[config.mk]
export PLATFORM = asap7
export DESIGN_NAME = float_addsub_pipe
export DESIGN_NICKNAME = d
export VERILOG_FILES = /design/src/rtl/float_pkg.sv /design/src/rtl/lzc.sv /design/src/rtl/float_addsub_pipe.sv
export SDC_FILE = /design/constraint.sdc
export NUM_CORES = 1
export LEC_CHECK = 0
export ABC_AREA = 0
export BUFFER_PORTS_ARGS = -buffer_cell BUFx2_ASAP7_75t_R
export CAP_MARGIN = 25
export CELL_PAD_IN_SITES_DETAIL_PLACEMENT = 0
export CELL_PAD_IN_SITES_GLOBAL_PLACEMENT = 2
export CORE_ASPECT_RATIO = 1.4
export CORE_UTILIZATION = 43
export CORNER = WC
export DETAILED_ROUTE_END_ITERATION = 7
export PLACE_DENSITY_LB_ADDON = 0.15
export SLEW_MARGIN = 20
export SYNTH_ARGS = -nofsm -noshare
export SYNTH_HDL_FRONTEND = slang
export SYNTH_HIERARCHICAL = 1
export SYNTH_MINIMUM_KEEP_SIZE = 0
export SYNTH_SLANG_ARGS = --single-unit
[constraint.sdc]
# times in ps, capacitances in fF
create_clock -name clk -period 2750 [get_ports clk]
set_input_delay 412.5 -clock clk [delete_from_list [all_inputs] [get_ports clk]]
set_output_delay 412.5 -clock clk [all_outputs]
set_load 5 [all_outputs]
[src/rtl/float_pkg.sv]
// Shared constants, flag positions and operand classification for the float add/sub pipeline.
package float_pkg;

  localparam int EXP_W_DEF = 8;
  localparam int MAN_W_DEF = 23;

  // out_flags = {invalid, overflow, underflow, inexact}
  localparam int FLAG_INVALID   = 3;
  localparam int FLAG_OVERFLOW  = 2;
  localparam int FLAG_UNDERFLOW = 1;
  localparam int FLAG_INEXACT   = 0;

  typedef struct packed {
    logic sign;
    logic is_zero;
    logic is_inf;
    logic is_nan;
    logic is_snan;
  } op_class_t;

  function automatic logic [63:0] qnan_word(input int exp_w, input int man_w);
    logic [63:0] w;
    w = '0;
    for (int i = 0; i < exp_w; i++) w[man_w+i] = 1'b1;
    w[man_w-1] = 1'b1;
    return w;
  endfunction

  function automatic logic [63:0] inf_mag_word(input int exp_w, input int man_w);
    logic [63:0] w;
    w = '0;
    for (int i = 0; i < exp_w; i++) w[man_w+i] = 1'b1;
    return w;
  endfunction

endpackage

[src/rtl/lzc.sv]
// Combinational leading-zero count; an all-zero vector returns W.
module lzc #(
  parameter int W  = 27,
  parameter int CW = $clog2(W+1)
) (
  input  logic [W-1:0]  vec,
  output logic [CW-1:0] cnt
);

  always_comb begin
    cnt = CW'(W);
    for (int i = 0; i < W; i++) begin
      if (vec[i]) cnt = CW'(W-1-i);
    end
  end

endmodule

[src/rtl/float_addsub_pipe.sv]
// IEEE-754 add/sub, flush-to-zero, RNE rounding; 3-stage pipeline, latency 3.
// Valid/ready at both ends: each stage advances when its successor is empty or advancing.
module float_addsub_pipe
  import float_pkg::*;
#(
  parameter int EXP_W = EXP_W_DEF,
  parameter int MAN_W = MAN_W_DEF
) (
  input  logic                   clk,
  input  logic                   rst_n,
  input  logic                   in_valid,
  output logic                   in_ready,
  input  logic [EXP_W+MAN_W:0]   in_a,
  input  logic [EXP_W+MAN_W:0]   in_b,
  input  logic                   in_sub,
  output logic                   out_valid,
  input  logic                   out_ready,
  output logic [EXP_W+MAN_W:0]   out_sum,
  output logic [3:0]             out_flags
);

  localparam int W  = 1 + EXP_W + MAN_W;
  localparam int SW = MAN_W + 4;
  localparam int EW = EXP_W + 2;
  localparam int CW = $clog2(SW+1);
  localparam logic [EXP_W-1:0] EXP_ONES = '1;
  localparam logic [W-1:0]     QNAN     = W'(qnan_word(EXP_W, MAN_W));
  localparam logic [W-2:0]     INF_MAG  = (W-1)'(inf_mag_word(EXP_W, MAN_W));

  logic s1_vld, s2_vld, s3_vld;
  logic en1, en2, en3;

  assign en3       = !s3_vld || out_ready;
  assign en2       = !s2_vld || en3;
  assign en1       = !s1_vld || en2;
  assign in_ready  = en1;
  assign out_valid = s3_vld;

  // ---------------- S1: unpack / classify / swap / align ----------------
  logic [EXP_W-1:0] ea, eb;
  logic [MAN_W-1:0] ma, mb, ma_f, mb_f;
  op_class_t        ca, cb;
  logic             swap, res_sign, eff_sub;
  logic [EXP_W-1:0] big_e, small_e, d;
  logic [MAN_W:0]   big_sig, small_sig;
  logic [2*SW-1:0]  wide;
  logic [SW-1:0]    aligned;
  logic             special;
  logic [W-1:0]     spec_val;
  logic [3:0]       spec_flags;

  assign ea = in_a[W-2:MAN_W];
  assign eb = in_b[W-2:MAN_W];
  assign ma = in_a[MAN_W-1:0];
  assign mb = in_b[MAN_W-1:0];

  assign ca = '{sign: in_a[W-1], is_zero: (ea == '0),
                is_inf: (ea == EXP_ONES) && (ma == '0),
                is_nan: (ea == EXP_ONES) && (ma != '0),
                is_snan: (ea == EXP_ONES) && (ma != '0) && !ma[MAN_W-1]};
  assign cb = '{sign: in_b[W-1] ^ in_sub, is_zero: (eb == '0),
                is_inf: (eb == EXP_ONES) && (mb == '0),
                is_nan: (eb == EXP_ONES) && (mb != '0),
                is_snan: (eb == EXP_ONES) && (mb != '0) && !mb[MAN_W-1]};

  assign ma_f = ca.is_zero ? '0 : ma;
  assign mb_f = cb.is_zero ? '0 : mb;

  always_comb begin
    swap      = {eb, mb_f} > {ea, ma_f};
    big_e     = swap ? eb : ea;
    small_e   = swap ? ea : eb;
    big_sig   = swap ? {!cb.is_zero, mb_f} : {!ca.is_zero, ma_f};
    small_sig = swap ? {!ca.is_zero, ma_f} : {!cb.is_zero, mb_f};
    res_sign  = swap ? cb.sign : ca.sign;
    eff_sub   = ca.sign ^ cb.sign;
    d         = big_e - small_e;
    wide      = {small_sig, 3'b000, {SW{1'b0}}} >> d;
    if (32'(d) >= 32'(MAN_W+3))
      aligned = {{(SW-1){1'b0}}, |small_sig};
    else
      aligned = wide[2*SW-1:SW] | {{(SW-1){1'b0}}, |wide[SW-1:0]};

    special    = 1'b0;
    spec_val   = QNAN;
    spec_flags = '0;
    if (ca.is_nan || cb.is_nan) begin
      special                  = 1'b1;
      spec_flags[FLAG_INVALID] = ca.is_snan || cb.is_snan;
    end else if (ca.is_inf && cb.is_inf && eff_sub) begin
      special                  = 1'b1;
      spec_flags[FLAG_INVALID] = 1'b1;
    end else if (ca.is_inf) begin
      special  = 1'b1;
      spec_val = {ca.sign, INF_MAG};
    end else if (cb.is_inf) begin
      special  = 1'b1;
      spec_val = {cb.sign, INF_MAG};
    end
  end

  logic             s1_sign, s1_sub, s1_spec;
  logic [EXP_W-1:0] s1_exp;
  logic [SW-1:0]    s1_big, s1_small;
  logic [W-1:0]     s1_spec_val;
  logic [3:0]       s1_spec_flags;

  always_ff @(posedge clk) begin
    if (en1 && in_valid) begin
      s1_sign       <= res_sign;
      s1_sub        <= eff_sub;
      s1_exp        <= big_e;
      s1_big        <= {big_sig, 3'b000};
      s1_small      <= aligned;
      s1_spec       <= special;
      s1_spec_val   <= spec_val;
      s1_spec_flags <= spec_flags;
    end
  end

  // ---------------- S2: significand add / subtract ----------------
  logic [SW:0]   sum;
  logic [SW-1:0] man2;
  logic [EW-1:0] exp2;

  always_comb begin
    sum = s1_sub ? ({1'b0, s1_big} - {1'b0, s1_small})
                 : ({1'b0, s1_big} + {1'b0, s1_small});
    if (sum[SW]) begin
      man2 = sum[SW:1] | {{(SW-1){1'b0}}, sum[0]};
      exp2 = EW'(s1_exp) + EW'(1);
    end else begin
      man2 = sum[SW-1:0];
      exp2 = EW'(s1_exp);
    end
  end

  logic             s2_sign, s2_sub, s2_spec;
  logic [EW-1:0]    s2_exp;
  logic [SW-1:0]    s2_man;
  logic [W-1:0]     s2_spec_val;
  logic [3:0]       s2_spec_flags;

  always_ff @(posedge clk) begin
    if (en2 && s1_vld) begin
      s2_sign       <= s1_sign;
      s2_sub        <= s1_sub;
      s2_exp        <= exp2;
      s2_man        <= man2;
      s2_spec       <= s1_spec;
      s2_spec_val   <= s1_spec_val;
      s2_spec_flags <= s1_spec_flags;
    end
  end

  // ---------------- S3: normalise / round / pack ----------------
  logic [CW-1:0]  lz;
  logic [SW-1:0]  norm;
  logic [EW-1:0]  exp_n, exp_r;
  logic [MAN_W+1:0] mant;
  logic           rnd_up;
  logic [W-1:0]   res;
  logic [3:0]     flags;

  lzc #(.W(SW)) u_lzc (.vec(s2_man), .cnt(lz));

  always_comb begin
    norm   = s2_man << lz;
    exp_n  = s2_exp - EW'(lz);
    rnd_up = norm[2] & (norm[3] | norm[1] | norm[0]);
    mant   = {1'b0, norm[SW-1:3]} + {{(MAN_W+1){1'b0}}, rnd_up};
    exp_r  = mant[MAN_W+1] ? exp_n + EW'(1) : exp_n;
    res    = {s2_sign, exp_r[EXP_W-1:0], mant[MAN_W-1:0]};
    flags  = '0;
    flags[FLAG_INEXACT] = |norm[2:0];
    if (s2_spec) begin
      res   = s2_spec_val;
      flags = s2_spec_flags;
    end else if (mant[MAN_W+1:MAN_W] == 2'b00) begin
      // no hidden bit after normalising means the significand was zero
      res   = {s2_sign & ~s2_sub, {(W-1){1'b0}}};
      flags = '0;
    end else if (exp_r[EW-1] || exp_r == '0) begin
      res                   = '0;
      flags                 = '0;
      flags[FLAG_UNDERFLOW] = 1'b1;
      flags[FLAG_INEXACT]   = 1'b1;
    end else if (exp_r >= EW'(EXP_ONES)) begin
      res                  = {s2_sign, INF_MAG};
      flags                = '0;
      flags[FLAG_OVERFLOW] = 1'b1;
      flags[FLAG_INEXACT]  = 1'b1;
    end
  end

  always_ff @(posedge clk) begin
    if (!rst_n) begin
      s1_vld    <= 1'b0;
      s2_vld    <= 1'b0;
      s3_vld    <= 1'b0;
      out_sum   <= '0;
      out_flags <= '0;
    end else begin
      if (en1) s1_vld <= in_valid;
      if (en2) s2_vld <= s1_vld;
      if (en3) begin
        s3_vld <= s2_vld;
        if (s2_vld) begin
          out_sum   <= res;
          out_flags <= flags;
        end
      end
    end
  end

endmodule

After elaboration in Yosys (flattened, before gate mapping)

Index checks and enable logic that the tools add are counted.

Add/subtract/negate cells: 7
Magnitude comparators: 3
Equal/unequal tests: 2
Shift-type cells: 2
Mux-type cells: 52
Bitwise logic cells: 9
Reductions and logical operators: 37

Operators with widths:

| cell                                                                   | count |
|---|---|
| 32-bit two-way mux                                                     | 5 |
| 5-bit two-way mux                                                      | 16 |
| 27-bit by 1-bit bitwise OR with 27-bit output                          | 2 |
| 54-bit by 8-bit right shift with 54-bit output                         | 1 |
| 24-bit two-way mux                                                     | 2 |
| 23-bit zero test                                                       | 2 |
| 23-bit two-way mux                                                     | 2 |
| 23-bit nonzero test                                                    | 2 |
| 4-bit two-way mux                                                      | 9 |
| 31-bit > comparator                                                    | 1 |
| 31-bit two-way mux                                                     | 1 |
| 27-bit by 27-bit adder with 28-bit output                              | 1 |
| 28-bit two-way mux                                                     | 1 |
| 27-bit by 27-bit subtractor with 28-bit output                         | 1 |
| 27-bit two-way mux                                                     | 1 |
| 27-bit OR reduction                                                    | 1 |
| 27-bit by 5-bit << shifter with 27-bit output                          | 1 |
| 24-bit by 1-bit adder with 25-bit output                               | 1 |
| 8-bit two-way mux                                                      | 3 |
| 24-bit OR reduction                                                    | 1 |
| 8-bit equality test, second input constant                             | 2 |
| 8-bit zero test                                                        | 2 |
| 10-bit by 1-bit adder with 10-bit output, second input constant        | 1 |
| 10-bit by 8-bit >= comparator with 1-bit output, second input constant | 1 |
| 20 further kinds                                                       | 52 |

Register bits: 206
Output and inout bits: 38
Word-level logic and storage cells: 135

Depth between registers and ports, before layout

Gate-level depths: netlist of run 1.

Depth in word-level cells: 38
Depth in mapped cells: 31

Cells and area by module

Netlist of run 1, hierarchy kept.

By module, submodules not included:

| module            | times used | cells an instance | area an instance (µm²) | seq. area each (µm²) |
|---|---|---|---|---|
| float_addsub_pipe | 1          | 2,131             | 240.745                | 42.574 |
| lzc               | 1          | 57                | 5.424                  | 0.000 |

Worst setup path before layout of run 1

Ideal clock, no wire load.

Path type: flip-flop to flip-flop
From: reg s2_man[3]
To: reg out_sum[22]
Setup time: 8.2 ps
Arrival: 1,397.7 ps
Data required time: 2,741.8 ps
Setup slack: 1,344.1 ps
Cell stages (with the launch flop): 29
Path buffers: 5
Clock period less this slack: 1,405.9 ps
Cell sequence: DFFHQNx1 INVx1 CKINVDCx11 AO21x1 AO221x1 OA211x2 OR5x1 AOI221x1 BUFx2 BUFx2 AND2x2 FAx1 FAx1 INVx1 FAx1 INVx1 FAx1 OR4x1 OR3x1 AO32x1 XOR2x2 OR4x1 AO21x1 BUFx3 AND3x1 BUFx3 AO221x1 OA211x2 BUFx3

Longest elaborated chain between the ends: 35

RTL lines:

| what                                                                                       | line                                               | source |
|---|---|---|
| start, declared                                                                            | float_addsub_pipe.sv:140                           | `logic [SW-1:0] s2_man;` |
| start signal, assigned                                                                     | float_addsub_pipe.sv:149                           | `s2_man <= man2;` |
| 4-bit two-way mux * (8 in series)                                                          | lzc.sv:13                                          | `if (vec[i]) cnt = CW'(W-1-i);` |
| 5-bit two-way mux * (16 in series)                                                         | lzc.sv:13                                          |  |
| via lz[0]                                                                                  | float_addsub_pipe.sv:157                           | `logic [CW-1:0] lz;` |
| 27-bit by 5-bit << shifter with 27-bit output                                              | float_addsub_pipe.sv:168                           | `norm = s2_man << lz;` |
| 1-bit bitwise OR (2 in series)                                                             | float_addsub_pipe.sv:170                           | `rnd_up = norm[2] & (norm[3] \| norm[1] \| norm[0]);` |
| 1-bit AND                                                                                  | float_addsub_pipe.sv:170                           |  |
| 24-bit by 1-bit adder with 25-bit output                                                   | float_addsub_pipe.sv:171                           | `mant = {1'b0, norm[SW-1:3]} + {{(MAN_W+1){1'b0}}, rnd_up};` |
| 10-bit two-way mux                                                                         | float_addsub_pipe.sv:172                           | `exp_r = mant[MAN_W+1] ? exp_n + EW'(1) : exp_n;` |
| 10-bit by 8-bit >= comparator with 1-bit output / 10-bit zero test (equally long branches) | float_addsub_pipe.sv:188, float_addsub_pipe.sv:183 |  |
| 31-bit two-way mux / 1-bit logical OR (equally long branches)                              | float_addsub_pipe.sv:188, float_addsub_pipe.sv:183 |  |
| 32-bit two-way mux                                                                         | float_addsub_pipe.sv:183                           | `end else if (exp_r[EW-1] \|\| exp_r == '0) begin` |
| 32-bit two-way mux *                                                                       | float_addsub_pipe.sv:179                           | `end else if (mant[MAN_W+1:MAN_W] == 2'b00) begin` |
| 32-bit two-way mux *                                                                       | float_addsub_pipe.sv:176                           | `if (s2_spec) begin` |
| end signal, assigned                                                                       | float_addsub_pipe.sv:209                           | `out_sum <= res;` |
| end, declared                                                                              | float_addsub_pipe.sv:18                            | `output logic [EXP_W+MAN_W:0] out_sum,` |

The timed path passes the listed nets; every way through them passes the cells marked *.
A chain may end at the register's enable or synchronous reset.

Worst setup path in the final report of run 1

From: reg s2_man[3]
To: reg out_sum[12]

Same word-level chain as after synthesis.

==> results of run 1 <==
cell usage after synthesis (all sizes together):
library cell  instances  area (µm²)
AND2                126        11.1
AND3                111        9.83
AND4                 37        3.79
AND5                 12        1.75
AO21                185        16.2
AO211                13        3.03
AO22                 16        2.14
AO221                29        4.23
AO222                 2       0.350
AO31                  6        1.40
AO32                 20        2.33
AO33                  1       0.146
AOI21                87        10.1
AOI211               18        3.15
AOI22                14        2.04
AOI221                6        1.22
BUF                 179        14.4
CKINVDC               1       0.379
DFFHQN              146        42.6
FA                    6        1.22
INV                 194        8.53
MAJ                  34        4.46
NAND2               181        15.8
NAND3                 6       0.962
NOR2                 64        5.60
NOR3                  5       0.802
OA21                109        11.1
OA211               137        16.0
OA22                  3       0.437
OA222                 4       0.700
OA31                  7        1.53
OAI21                45        5.25
OAI22                33        4.81
OR2                  64        5.60
OR3                 142        12.4
OR4                  33        3.37
OR5                  15        1.75
XNOR2                60        9.65
XOR2                 37        5.93
cell usage in the layout, fill, tap and decap left out, types with 18 or more instances in the layout:
cell	n
INVx1	192
OR2x2	64
AO21x1	183
AO221x1	29
AOI211x1	18
BUFx2	128
OR4x1	33
AOI21x1	87
MAJx2	34
OA211x2	137
AO32x1	20
XOR2x2	37
NAND2x1	181
NOR2x1	64
OAI21x1	45
XNOR2x2	58
OR3x1	141
AND4x1	36
AND2x2	125
DFFHQNx1	145
AND3x1	110
OA21x2	109
OAI22x1	33
routing by layer:
metal  routed length, µm  share of wire, %  vias up  global-route usage (%)
M3                  3770                59      740                    28.1
M5                   175               2.8        0                    2.52
M1                     -                 -     7767                       -
M4                   313               4.9       86                    1.88
M7                     0                 0        -                       0
M2                  2090                33    10700                    20.5
M6                     0                 0        0                       0
registers in the layout, summed over array words and instances, names as in the netlist, 2 cells and up:
name         cells
s2_spec_val      2
s2_man          27
s1_spec_val      2
out_sum         32
s1_big          24
s1_small        27
s1_exp           8
s2_exp           9
out_flags        4
power groups by stage:
stage	sequential [W]	clock (W)	combinational, W
3_5_place_dp	0.0000729	0	0.000144
5_1_grt	0.0000720	0.0000729	0.000151
3_3_place_gp	0.0000727	0	0.000144
2_1_floorplan	0.0000684	0	0.000132
4_1_cts	0.0000714	0.0000708	0.000145
6_report	0.0000712	0.0000699	0.000145
kinds of logic after synthesis:
family / count (synthesis) / share of synthesized area (%)
flip-flops: 146 / 17.3
XOR/XNOR: 97 / 6.33
buffers and inverters: 374 / 9.46
AND/OR/NAND/NOR: 796 / 29.6
adder cells (fa/ha/maj): 40 / 2.31
AO/OA/AOI/OAI: 735 / 35.0
through the flow:
stage,total power (W),util [%],area [µm²],setup WS (ps)
floorplan,0.000201,-,246,1344
global placement,0.000217,43.8,248,1038
detailed placement,0.000217,43.8,248,1026
CTS,0.000287,45.6,258,1101
global route,0.000296,45.6,258,1033
finish,0.000286,45.6,258,1098
how the worst max path moves through the flow:
stage	to	depth (start not counted)	slack (ps)	startpoint
global route	out_sum[12]	26	1033	s2_man[3]
finish	out_sum[12]	26	1098	s2_man[3]
floorplan	out_sum[22]	28	1344	s2_man[3]
detailed placement	s1_small[4]	21	1026	in_b[27]
global placement	s1_small[4]	21	1038	in_b[27]
CTS	out_sum[12]	26	1101	s2_man[3]
final cells by class:
type | instances | share of cell area (%)
Timing Repair Buffer | 134 | 3.85
Inverter | 195 | 3.46
Multi-Input combinational cell | 1668 | 69.9
Clock buffer | 20 | 2.47
Sequential cell | 146 | 16.5
Tap cell | 208 | 2.35
Clock inverter | 12 | 1.47
worst max-delay path: stages (launching register included):
cell and delay (ps):
DFFHQNx1 101, INVx1 84, CKINVDCx11 23, AO21x1 35, AO221x1 45, OA211x2 61, OR5x1 78, AOI221x1 24
BUFx2 91, INVx1 29, BUFx2 74, OR3x1 85, AOI22x1 41, AND5x2 78, AND4x1 72, AND3x4 58
AND5x2 72, NAND3x1 28, OR3x1 67, AO32x1 58, XOR2x2 53, OR4x1 25, AO21x1 64, AND3x1 128
AND3x1 70, AO21x1 27, AND2x2 29
==> summary.md, run 1 <==
| Metric | Value |
|---|---|
| # setup viols final | `0` |
| Final Critical Period | `1652 ps` |
| Total clock sinks | `146` |
| Skew-Pair Late Insertion Delay | `118 ps` |
| Mapped cell area | `246 µm²` |
| FF+latch count, synth | `146` |
| Initial Util | `43.5%` |
| Largest net degree at the start of global routing | `72` |
| I/O Pins | `107` |
| Total die area | `673 µm²` |
| P_int | `0.000173 W` |
| Pwr dens | `1110 nW/µm²` |
| Worst Skew | `12.2 ps` |
| Post-route setup TNS | `0 ps` |
| Post-cts repair resize count | `0` |
| Row cnt | `104` |
| Num CTS Buffers | `17` |
| Max clock buf depth | `2` |
| Total track usage | `11.2%` |
| Clock-pin transition on the worst setup and hold timing paths | `21 ps` |
| Gate Count Post-Synth | `2188` |
| Initial DRT Pass Iterations | `4` |
| Register area | `42.6 µm²` |
| Combinational Power Share | `50.6%` |
| Gpl congestion | `0.610` |
| Fmax | `605 MHz` |
| Layout Nets | `2237` |
| Total grt overflow | `0` |
| P_sw | `0.000110 W` |
| Initial DRC Count | `387` |
| Vias in the first global route | `17700` |
| Fill cell count | `3067` |
| RSZ-0062 raised after global routing | `false` |
| CTS tree | `done` |
| Core area | `566 µm²` |
| Share of post-route cells with drive strength above 1 | `35.9%` |
| I/O Buffers | `106` |
| # diodes | `0` |
| Crit path capture type | `flop` |
| Synth Warn # | `33` |
| Layout area overhead | `4.81%` |
| Required time worst endpoint | `2840 ps` |
| Area of the multi-input gates | `180 µm²` |
| Cell depth of the worst flop-to-flop path | `26` |
| Dpl cells | `2349` |
| Hold path startpoint | `s2_man[26]` |
| Post-DRT Antenna Nets | `0` |
| P_leak | `3010 nW` |
| Startpoint Class | `flop` |
| Sequential area share after synthesis | `17.3%` |
| CTS Hold Bufs | `0` |
| Least-Margin Pin Slew | `234 ps` |
| Hold WC Path Type | `reg2reg` |
| Worst reg-to-reg setup slack | `1098 ps` |
| Synth Area per Inst | `0.113 µm²` |
| DIE WIDTH | `22.2 µm` |
| Worst Hold Path EP | `s2_man[26]` |
| WL final | `6.35 mm` |
| Setup repair bufs after CTS | `0` |
| Worst EP arrival | `1742 ps` |
| Hold path depth | `1` |
| Distinct cells, synth | `52` |
| DPL Wire Length | `5.29 mm` |
| Maximum vdd drop | `422 µV` |
| Reg-to-Reg Start | `s2_man[3]` |
| Seq pwr share | `24.9%` |
| Routed vias/inst | `8.09` |
| Max_cap viols | `0` |
| Vias | `19300` |
| Outcome | `finished, final reports clean` |
| Die H | `30.3 µm` |
| Clock root cell | `BUFx8` |
| DRC viols | `0` |
| Sw frac | `38.3%` |
| Syn_nets | `2263` |
| Slew headroom | `26.8%` |
| Reg-to-reg endpoint | `out_sum[12]` |
| Cell Count, Final, Fillers Out | `2383` |
| Final Hold Vio Count | `0` |
| CP max FO | `30` |
| First-pass GRT wire length | `9.55 mm` |
| Period utilization | `60.1%` |
| Worst Path Class, Setup | `reg2reg` |
| WL per Instance | `2.66 µm` |
| Max-slew violation count | `0` |
| Hold Slack | `79.8 ps` |
| CTS H-tree depth | `4` |
| Part of the power in the clock network | `24.4%` |
No activity file was read; power rests on OpenSTA's default activity.
==> inputs of run 2 (changes only) <==
--- a/config.mk
+++ b/config.mk
@@ -11,7 +11,7 @@
 export CELL_PAD_IN_SITES_DETAIL_PLACEMENT = 0
 export CELL_PAD_IN_SITES_GLOBAL_PLACEMENT = 2
 export CORE_ASPECT_RATIO = 1.4
-export CORE_UTILIZATION = 43
+export CORE_UTILIZATION = 36
 export CORNER = WC
 export DETAILED_ROUTE_END_ITERATION = 7
 export PLACE_DENSITY_LB_ADDON = 0.15
==> constraint.sdc (replaced) <==
# times in ps, capacitances in fF
create_clock -name clk -period 1430 [get_ports clk]
set_input_delay 214.5 -clock clk [delete_from_list [all_inputs] [get_ports clk]]
set_output_delay 214.5 -clock clk [all_outputs]
set_load 5 [all_outputs]
==> run 2 against run 1 <==
Against the previous run: first-iteration DRC count rose by 24%; combinational power rose by 97%; core utilization fell by 7.3 points; sequential share of layout area fell by 0.10 points; die area rose by 18%.
==> summary.md, run 2 (same netlist as run 1, synthesis figures left out) <==
| Metric | Value |
|---|---|
| Total track usage | `10.1% (-1.1 points)` |
| Routed wl M3 | `4.06 mm (+7.7%)` |
| Vias | `19500 (+1.4%)` |
| Largest register FFs | `32 (unchanged)` |
| Startpoint Class | `flop` |
| Max_cap viols | `0 (unchanged)` |
| Initial DRC Count | `479 (+24%)` |
| Outcome | `finished, final reports clean` |
| Most common cell after layout, fill and taps aside | `INVx1` |
| Required time worst endpoint | `1521 ps (-1319 ps)` |
| Core area | `678 µm² (+20%)` |
| Fmax | `725 MHz (+20%)` |
| Post-DRT Antenna Nets | `0 (unchanged)` |
| # setup viols final | `0 (unchanged)` |
| Setup WS pre-CTS | `21.4 ps (-1004 ps)` |
| Clock root cell | `BUFx8` |
| Maximum vdd drop | `1150 µV (+170%)` |
| Gpl congestion | `0.589 (-3.4%)` |
| Worst Path Class, Setup | `reg2reg` |
| Reg-to-Reg Start | `s2_man[7]` |
| Fill cell count | `3497 (+14%)` |
| RSZ-0062 raised after global routing | `false` |
| DPL Wire Length | `5.70 mm (+7.8%)` |
| Hold WC Path Type | `reg2reg` |
| Final Worst Setup Slack | `49.9 ps (-1048 ps)` |
| Top Registers | `out_sum: 32 flops, s1_small: 27 flops, s2_man: 27 flops` |
| P_leak | `3060 nW (+1.6%)` |
| Worst EP arrival | `1471 ps (-271 ps)` |
| Final core occ | `38.3% (-7.3 points)` |
| Least-Margin Pin Slew | `209 ps (-25.1 ps)` |
| CTS tree | `done` |
| I/O Pins | `107 (unchanged)` |
| Crit path capture type | `flop` |
| Die H | `32.9 µm (+8.7%)` |
| Cell Count, Final, Fillers Out | `2440 (+2.4%)` |
| WL per Instance | `2.77 µm (+4.0%)` |
| Final Hold Vio Count | `0 (unchanged)` |
| Layout area overhead | `5.47%` |
| Total grt overflow | `0 (unchanged)` |
| Layout Nets | `2276 (+1.7%)` |
| Row cnt | `114 (+9.6%)` |
| Largest net degree at the start of global routing | `66 (-8.3%)` |
| Post-route setup TNS | `0 ps (unchanged)` |
| Hold path startpoint | `s2_man[26]` |
| Share of post-route cells with drive strength above 1 | `37.1% (+1.2 points)` |
| Post-cts repair resize count | `0 (unchanged)` |
| Max clock buf depth | `2 (unchanged)` |
| Final Critical Period | `1380 ps (-272 ps)` |
| Total clock sinks | `146 (unchanged)` |
| DRC viols | `0 (unchanged)` |
| M4 wire length | `253 µm (-19%)` |
| CP max FO | `20 (-33%)` |
| Pwr dens | `2100 nW/µm² (+89%)` |
| Slew headroom | `34.7% (+7.9 points)` |
| Total die area | `794 µm² (+18%)` |
| # diodes | `0 (unchanged)` |
| Max-slew violation count | `0 (unchanged)` |
| Skew-Pair Late Insertion Delay | `120 ps (+2 ps)` |
| Worst Skew | `12.8 ps (+0.626 ps)` |
| First-pass GRT wire length | `10.0 mm (+5.1%)` |
| Crit. Startpoint | `s2_man[7]` |
| WL final | `6.76 mm (+6.5%)` |
| CTS Hold Bufs | `0 (unchanged)` |
| Setup repair bufs after CTS | `0 (unchanged)` |
| Clock-pin transition on the worst setup and hold timing paths | `19 ps (-2 ps)` |
| Num CTS Buffers | `17 (unchanged)` |
| Initial Util | `36.3% (-7.2 points)` |
| I/O Buffers | `106 (unchanged)` |
| Routed vias/inst | `8.01 (-0.95%)` |
| Period utilization | `96.5% (+36 points)` |
| Vias in the first global route | `17800 (+0.62%)` |
| CTS H-tree depth | `4 (unchanged)` |
| Most frequent cells in the layout | `INVx1 (190), AO21x1 (183), NAND2x1 (181), BUFx2 (157), DFFHQNx1 (145)` |
| Wl on M2 | `2.26 mm (+8.1%)` |
| Most flops, register | `out_sum` |
| Dpl cells | `2410 (+2.6%)` |
| Power, Total | `0.000544 W (+90%)` |
| Initial DRT Pass Iterations | `4 (unchanged)` |
| DIE WIDTH | `24.1 µm (+8.5%)` |
[run 2: worst paths after layout]
kind | endpoint | slack, ps | cells past startpoint
setup / recovery | out_sum[4] | 50 | 26
hold / removal | s2_man[26] | 79 | 1
setup reg to reg | out_sum[4] | 50 | 26
hold reg to reg | s2_man[26] | 79 | 1
[run 2: metrics by stage]
| step | area [µm²] | hold WS [ps] |
|---|---|---|
| 2_1_floorplan | 246 | 75.6 |
| 3_3_place_gp | 252 | 78.7 |
| 3_5_place_dp | 252 | 80.0 |
| 4_1_cts | 260 | 80.1 |
| 5_1_grt | 260 | 81.2 |
| 6_report | 260 | 79.4 |
[run 2: critical path, stage by stage (launching register included)]
cell,delay (ps)
DFFHQNx1,97
INVx1,41
OR2x2,45
AO21x1,37
AO21x1,35
AO21x1,35
AOI211x1,32
OAI21x1,59
BUFx2,77
AND2x2,51
AO211x2,48
AOI22x1,31
AND5x2,76
AND4x1,70
AND3x4,57
AND5x2,71
NAND3x1,27
OR3x1,67
AO32x1,58
XOR2x2,53
OR4x1,25
AO21x1,31
AND3x1,37
BUFx2,67
AND4x1,59
AO21x1,26
AND2x2,31
[run 2: metal layers]
metal / global-route usage (%) / part of all wire (%)
M5: 2.41 / 2.8
M4: 1.54 / 3.7
M2: 18.0 / 33
M7: 0 / 0
M6: 0 / 0
M3: 25.8 / 60
[run 2: layout make-up]
| cell class | count | area [µm²] | area share (%) |
|---|---|---|---|
| Clock buffer | 20 | 6.30 | 2.43 |
| Inverter | 195 | 8.95 | 3.45 |
| Timing Repair Buffer | 173 | 13.1 | 5.06 |
| Sequential cell | 146 | 42.6 | 16.4 |
| Multi-Input combinational cell | 1668 | 180 | 69.5 |
| Clock inverter | 10 | 1.69 | 0.651 |
| Tap cell | 228 | 6.65 | 2.56 |
[run 2: power by group]
group / switching (W) / internal, W / total [W]
logic: 0.000145 / 0.000138 / 0.000285
registers: 0.0000171 / 0.000117 / 0.000134
clock network: 0.0000464 / 0.0000784 / 0.000125
==> inputs of run 3 (changes only) <==
--- a/config.mk
+++ b/config.mk
@@ -15,6 +15,7 @@
 export CORNER = WC
 export DETAILED_ROUTE_END_ITERATION = 7
 export PLACE_DENSITY_LB_ADDON = 0.15
+export REMOVE_ABC_BUFFERS = 1
 export SLEW_MARGIN = 20
 export SYNTH_ARGS = -nofsm -noshare
 export SYNTH_HDL_FRONTEND = slang
==> run 3 against run 2 <==
Against the previous run: power shrank 0.57%; fmax rose by 0.21%; design area shrank 0.13%; final cell count about the same; flip-flop and latch count unchanged; clock-buffer cell count is 5 higher; sequential share of layout area hardly changed; clock skew is 1.1 ps lower; critical path type unchanged; largest cell class unchanged.
==> summary.md, run 3 (same netlist as run 1, synthesis figures left out) <==
| Metric | Value |
|---|---|
| Period utilization | `96.3% (-0.21 points)` |
| Wl on M2 | `2.29 mm (+1.3%)` |
| Post-route setup TNS | `0 ps (unchanged)` |
| Hold Slack | `79.1 ps (-0.299 ps)` |
| Startpoint Class | `flop` |
| Post-DRT Antenna Nets | `0 (unchanged)` |
| Post-cts repair resize count | `0 (unchanged)` |
| Layout Nets | `2275 (-0.044%)` |
| Vias | `19500 (-0.15%)` |
| Most frequent cells in the layout | `INVx1 (191), AO21x1 (183), NAND2x1 (181), BUFx2 (156), DFFHQNx1 (145)` |
| Total track usage | `9.93% (-0.13 points)` |
| Post-route cell area | `259 µm² (-0.13%)` |
| I/O Pins | `107 (unchanged)` |
| Pwr dens | `2090 nW/µm² (-0.43%)` |
| CP max FO | `21 (+5.0%)` |
| Total die area | `794 µm² (unchanged)` |
| Required time worst endpoint | `1523 ps (+2 ps)` |
| CTS Hold Bufs | `0 (unchanged)` |
| Hold WC Path Type | `reg2reg` |
| DRC viols | `0 (unchanged)` |
| Post-DP Area | `252 µm² (about the same)` |
| WL final | `6.64 mm (-1.9%)` |
| DPL Wire Length | `5.53 mm (-3.0%)` |
| Cell depth of the worst flop-to-flop path | `27 (+3.8%)` |
| Skew-Pair Late Insertion Delay | `119 ps (about the same)` |
| WL per Instance | `2.72 µm (-1.9%)` |
| Outcome | `finished, final reports clean` |
| Total clock sinks | `146 (unchanged)` |
| CTS tree | `done` |
| Final Critical Period | `1377 ps (-2.93 ps)` |
| Max clock buf depth | `2 (unchanged)` |
| Row cnt | `114 (unchanged)` |
| Setup repair bufs after CTS | `0 (unchanged)` |
| # setup viols final | `0 (unchanged)` |
| Initial Util | `36.3% (unchanged)` |
| DIE WIDTH | `24.1 µm (unchanged)` |
| Clock root cell | `BUFx8` |
| Maximum vdd drop | `1450 µV (+26%)` |
| Routed wl M3 | `3.90 mm (-4.0%)` |
| Cell Count, Final, Fillers Out | `2441 (+0.041%)` |
| Gpl congestion | `0.608 (+3.2%)` |
| Largest net degree at the start of global routing | `55 (-17%)` |
| Initial DRT Pass Iterations | `7 (+3)` |
| Clock-pin transition on the worst setup and hold timing paths | `20 ps (about the same)` |
| First-pass GRT wire length | `9.99 mm (-0.53%)` |
| Fmax | `726 MHz (+0.21%)` |
| Vias in the first global route | `18000 (+1.1%)` |
| Hold path depth | `1 (unchanged)` |
| Largest register FFs | `32 (unchanged)` |
| Share of post-route cells with drive strength above 1 | `37.1% (about the same)` |
| Die H | `32.9 µm (unchanged)` |
| Worst EP arrival | `1470 ps (about the same)` |
| Crit path capture type | `flop` |
| Num CTS Buffers | `17 (unchanged)` |
| P_leak | `3070 nW (about the same)` |
| Core area | `678 µm² (unchanged)` |
| Total grt overflow | `0 (unchanged)` |
| Final Hold Vio Count | `0 (unchanged)` |
| Top Registers | `out_sum: 32 flops, s1_small: 27 flops, s2_man: 27 flops` |
| M4 wire length | `270 µm (+6.7%)` |
| Most common cell after layout, fill and taps aside | `INVx1` |
| Initial DRC Count | `377 (-21%)` |
| Layout area overhead | `5.32%` |
| Most flops, register | `out_sum` |
| # diodes | `0 (unchanged)` |
| Routed vias/inst | `7.99 (-0.19%)` |
| Slew headroom | `25.6% (-9.0 points)` |
| Max_cap viols | `0 (unchanged)` |
| Max-slew violation count | `0 (unchanged)` |
| Dpl cells | `2409 (-0.041%)` |
| RSZ-0062 raised after global routing | `false` |
| Fill cell count | `3516 (+0.54%)` |
| Worst Skew | `11.7 ps (-1.11 ps)` |
| CTS H-tree depth | `4 (unchanged)` |
| I/O Buffers | `106 (unchanged)` |
| Least-Margin Pin Slew | `238 ps (+28.9 ps)` |
| Worst Path Class, Setup | `reg2reg` |
[run 3: cell count changes in the layout (fill, tap and decap cells not counted)]
| cell | change |
|---|---|
| BUFx4f | +4 |
| BUFx5 | -3 |
| BUFx6f | +3 |
| BUFx10 | +2 |
| BUFx2 | -1 |
| BUFx24 | -1 |
| CKINVDCx5p33 | -1 |
| CKINVDCx6p67 | -1 |
| INVx1 | +1 |
| INVx2 | -1 |
| INVx6 | -1 |
[run 3: stage by stage]
step                      utilization [%]  total power, W  setup slack (ps)
final                                38.2        0.000541              52.8
after global routing                 38.2        0.000561              3.83
after detailed placement             37.1        0.000420              30.4
after global placement               37.1        0.000420              36.3
after CTS                            38.2        0.000544              30.2
after floorplan                         -        0.000374              -405
[run 3: path summary, 6_finish.rpt]
path | slack (ps) | startpoint | end
hold / removal | 79 | s2_man[26] | s2_man[26]
hold reg to reg | 79 | s2_man[26] | s2_man[26]
setup / recovery | 53 | s2_man[1] | out_sum[4]
setup reg to reg | 53 | s2_man[1] | out_sum[4]
[run 3: layout make-up]
cell class	count	area (µm²)	share of cell area (%)
well taps	228	6.65	2.56
multi-input cells	1668	180	69.5
flip-flops and latches	146	42.6	16.4
repair buffers	172	13.2	5.09
inverters	195	8.94	3.45
clock buffers	25	6.69	2.58
clock inverters	7	0.904	0.349
[run 3: metal layers]
layer	GRT usage, %	part of all wire (%)
M2	18.4	35
M3	24.8	59
M4	1.62	4.1
M5	2.44	2.6
M6	0	0
M7	0	0
[run 3: critical path, cell delays in order (launching register included)]
cell and delay (ps):
DFFHQNx1 79, INVx1 27, INVx1 15, AO21x1 31
AO21x1 31, AO221x1 45, OA211x2 61, OR5x1 76
AOI221x1 29, BUFx6f 44, BUFx2 59, OA211x2 52
OA31x2 53, AND5x2 72, AND4x1 68, AND3x4 57
AND5x2 73, NAND3x1 30, OR3x1 67, AO32x1 57
XOR2x2 52, OR4x1 25, AO21x1 34, AND3x1 39
BUFx3 51, AND4x1 55, AO21x1 25, AND2x2 29
[run 3: report_power, final]
| group | total, W | switching (W) | internal [W] |
|---|---|---|---|
| Clock | 0.000124 | 0.0000444 | 0.0000796 |
| Combinational | 0.000282 | 0.000142 | 0.000138 |
| Sequential | 0.000135 | 0.0000175 | 0.000117 |
| Total | 0.000541 | 0.000204 | 0.000334 |
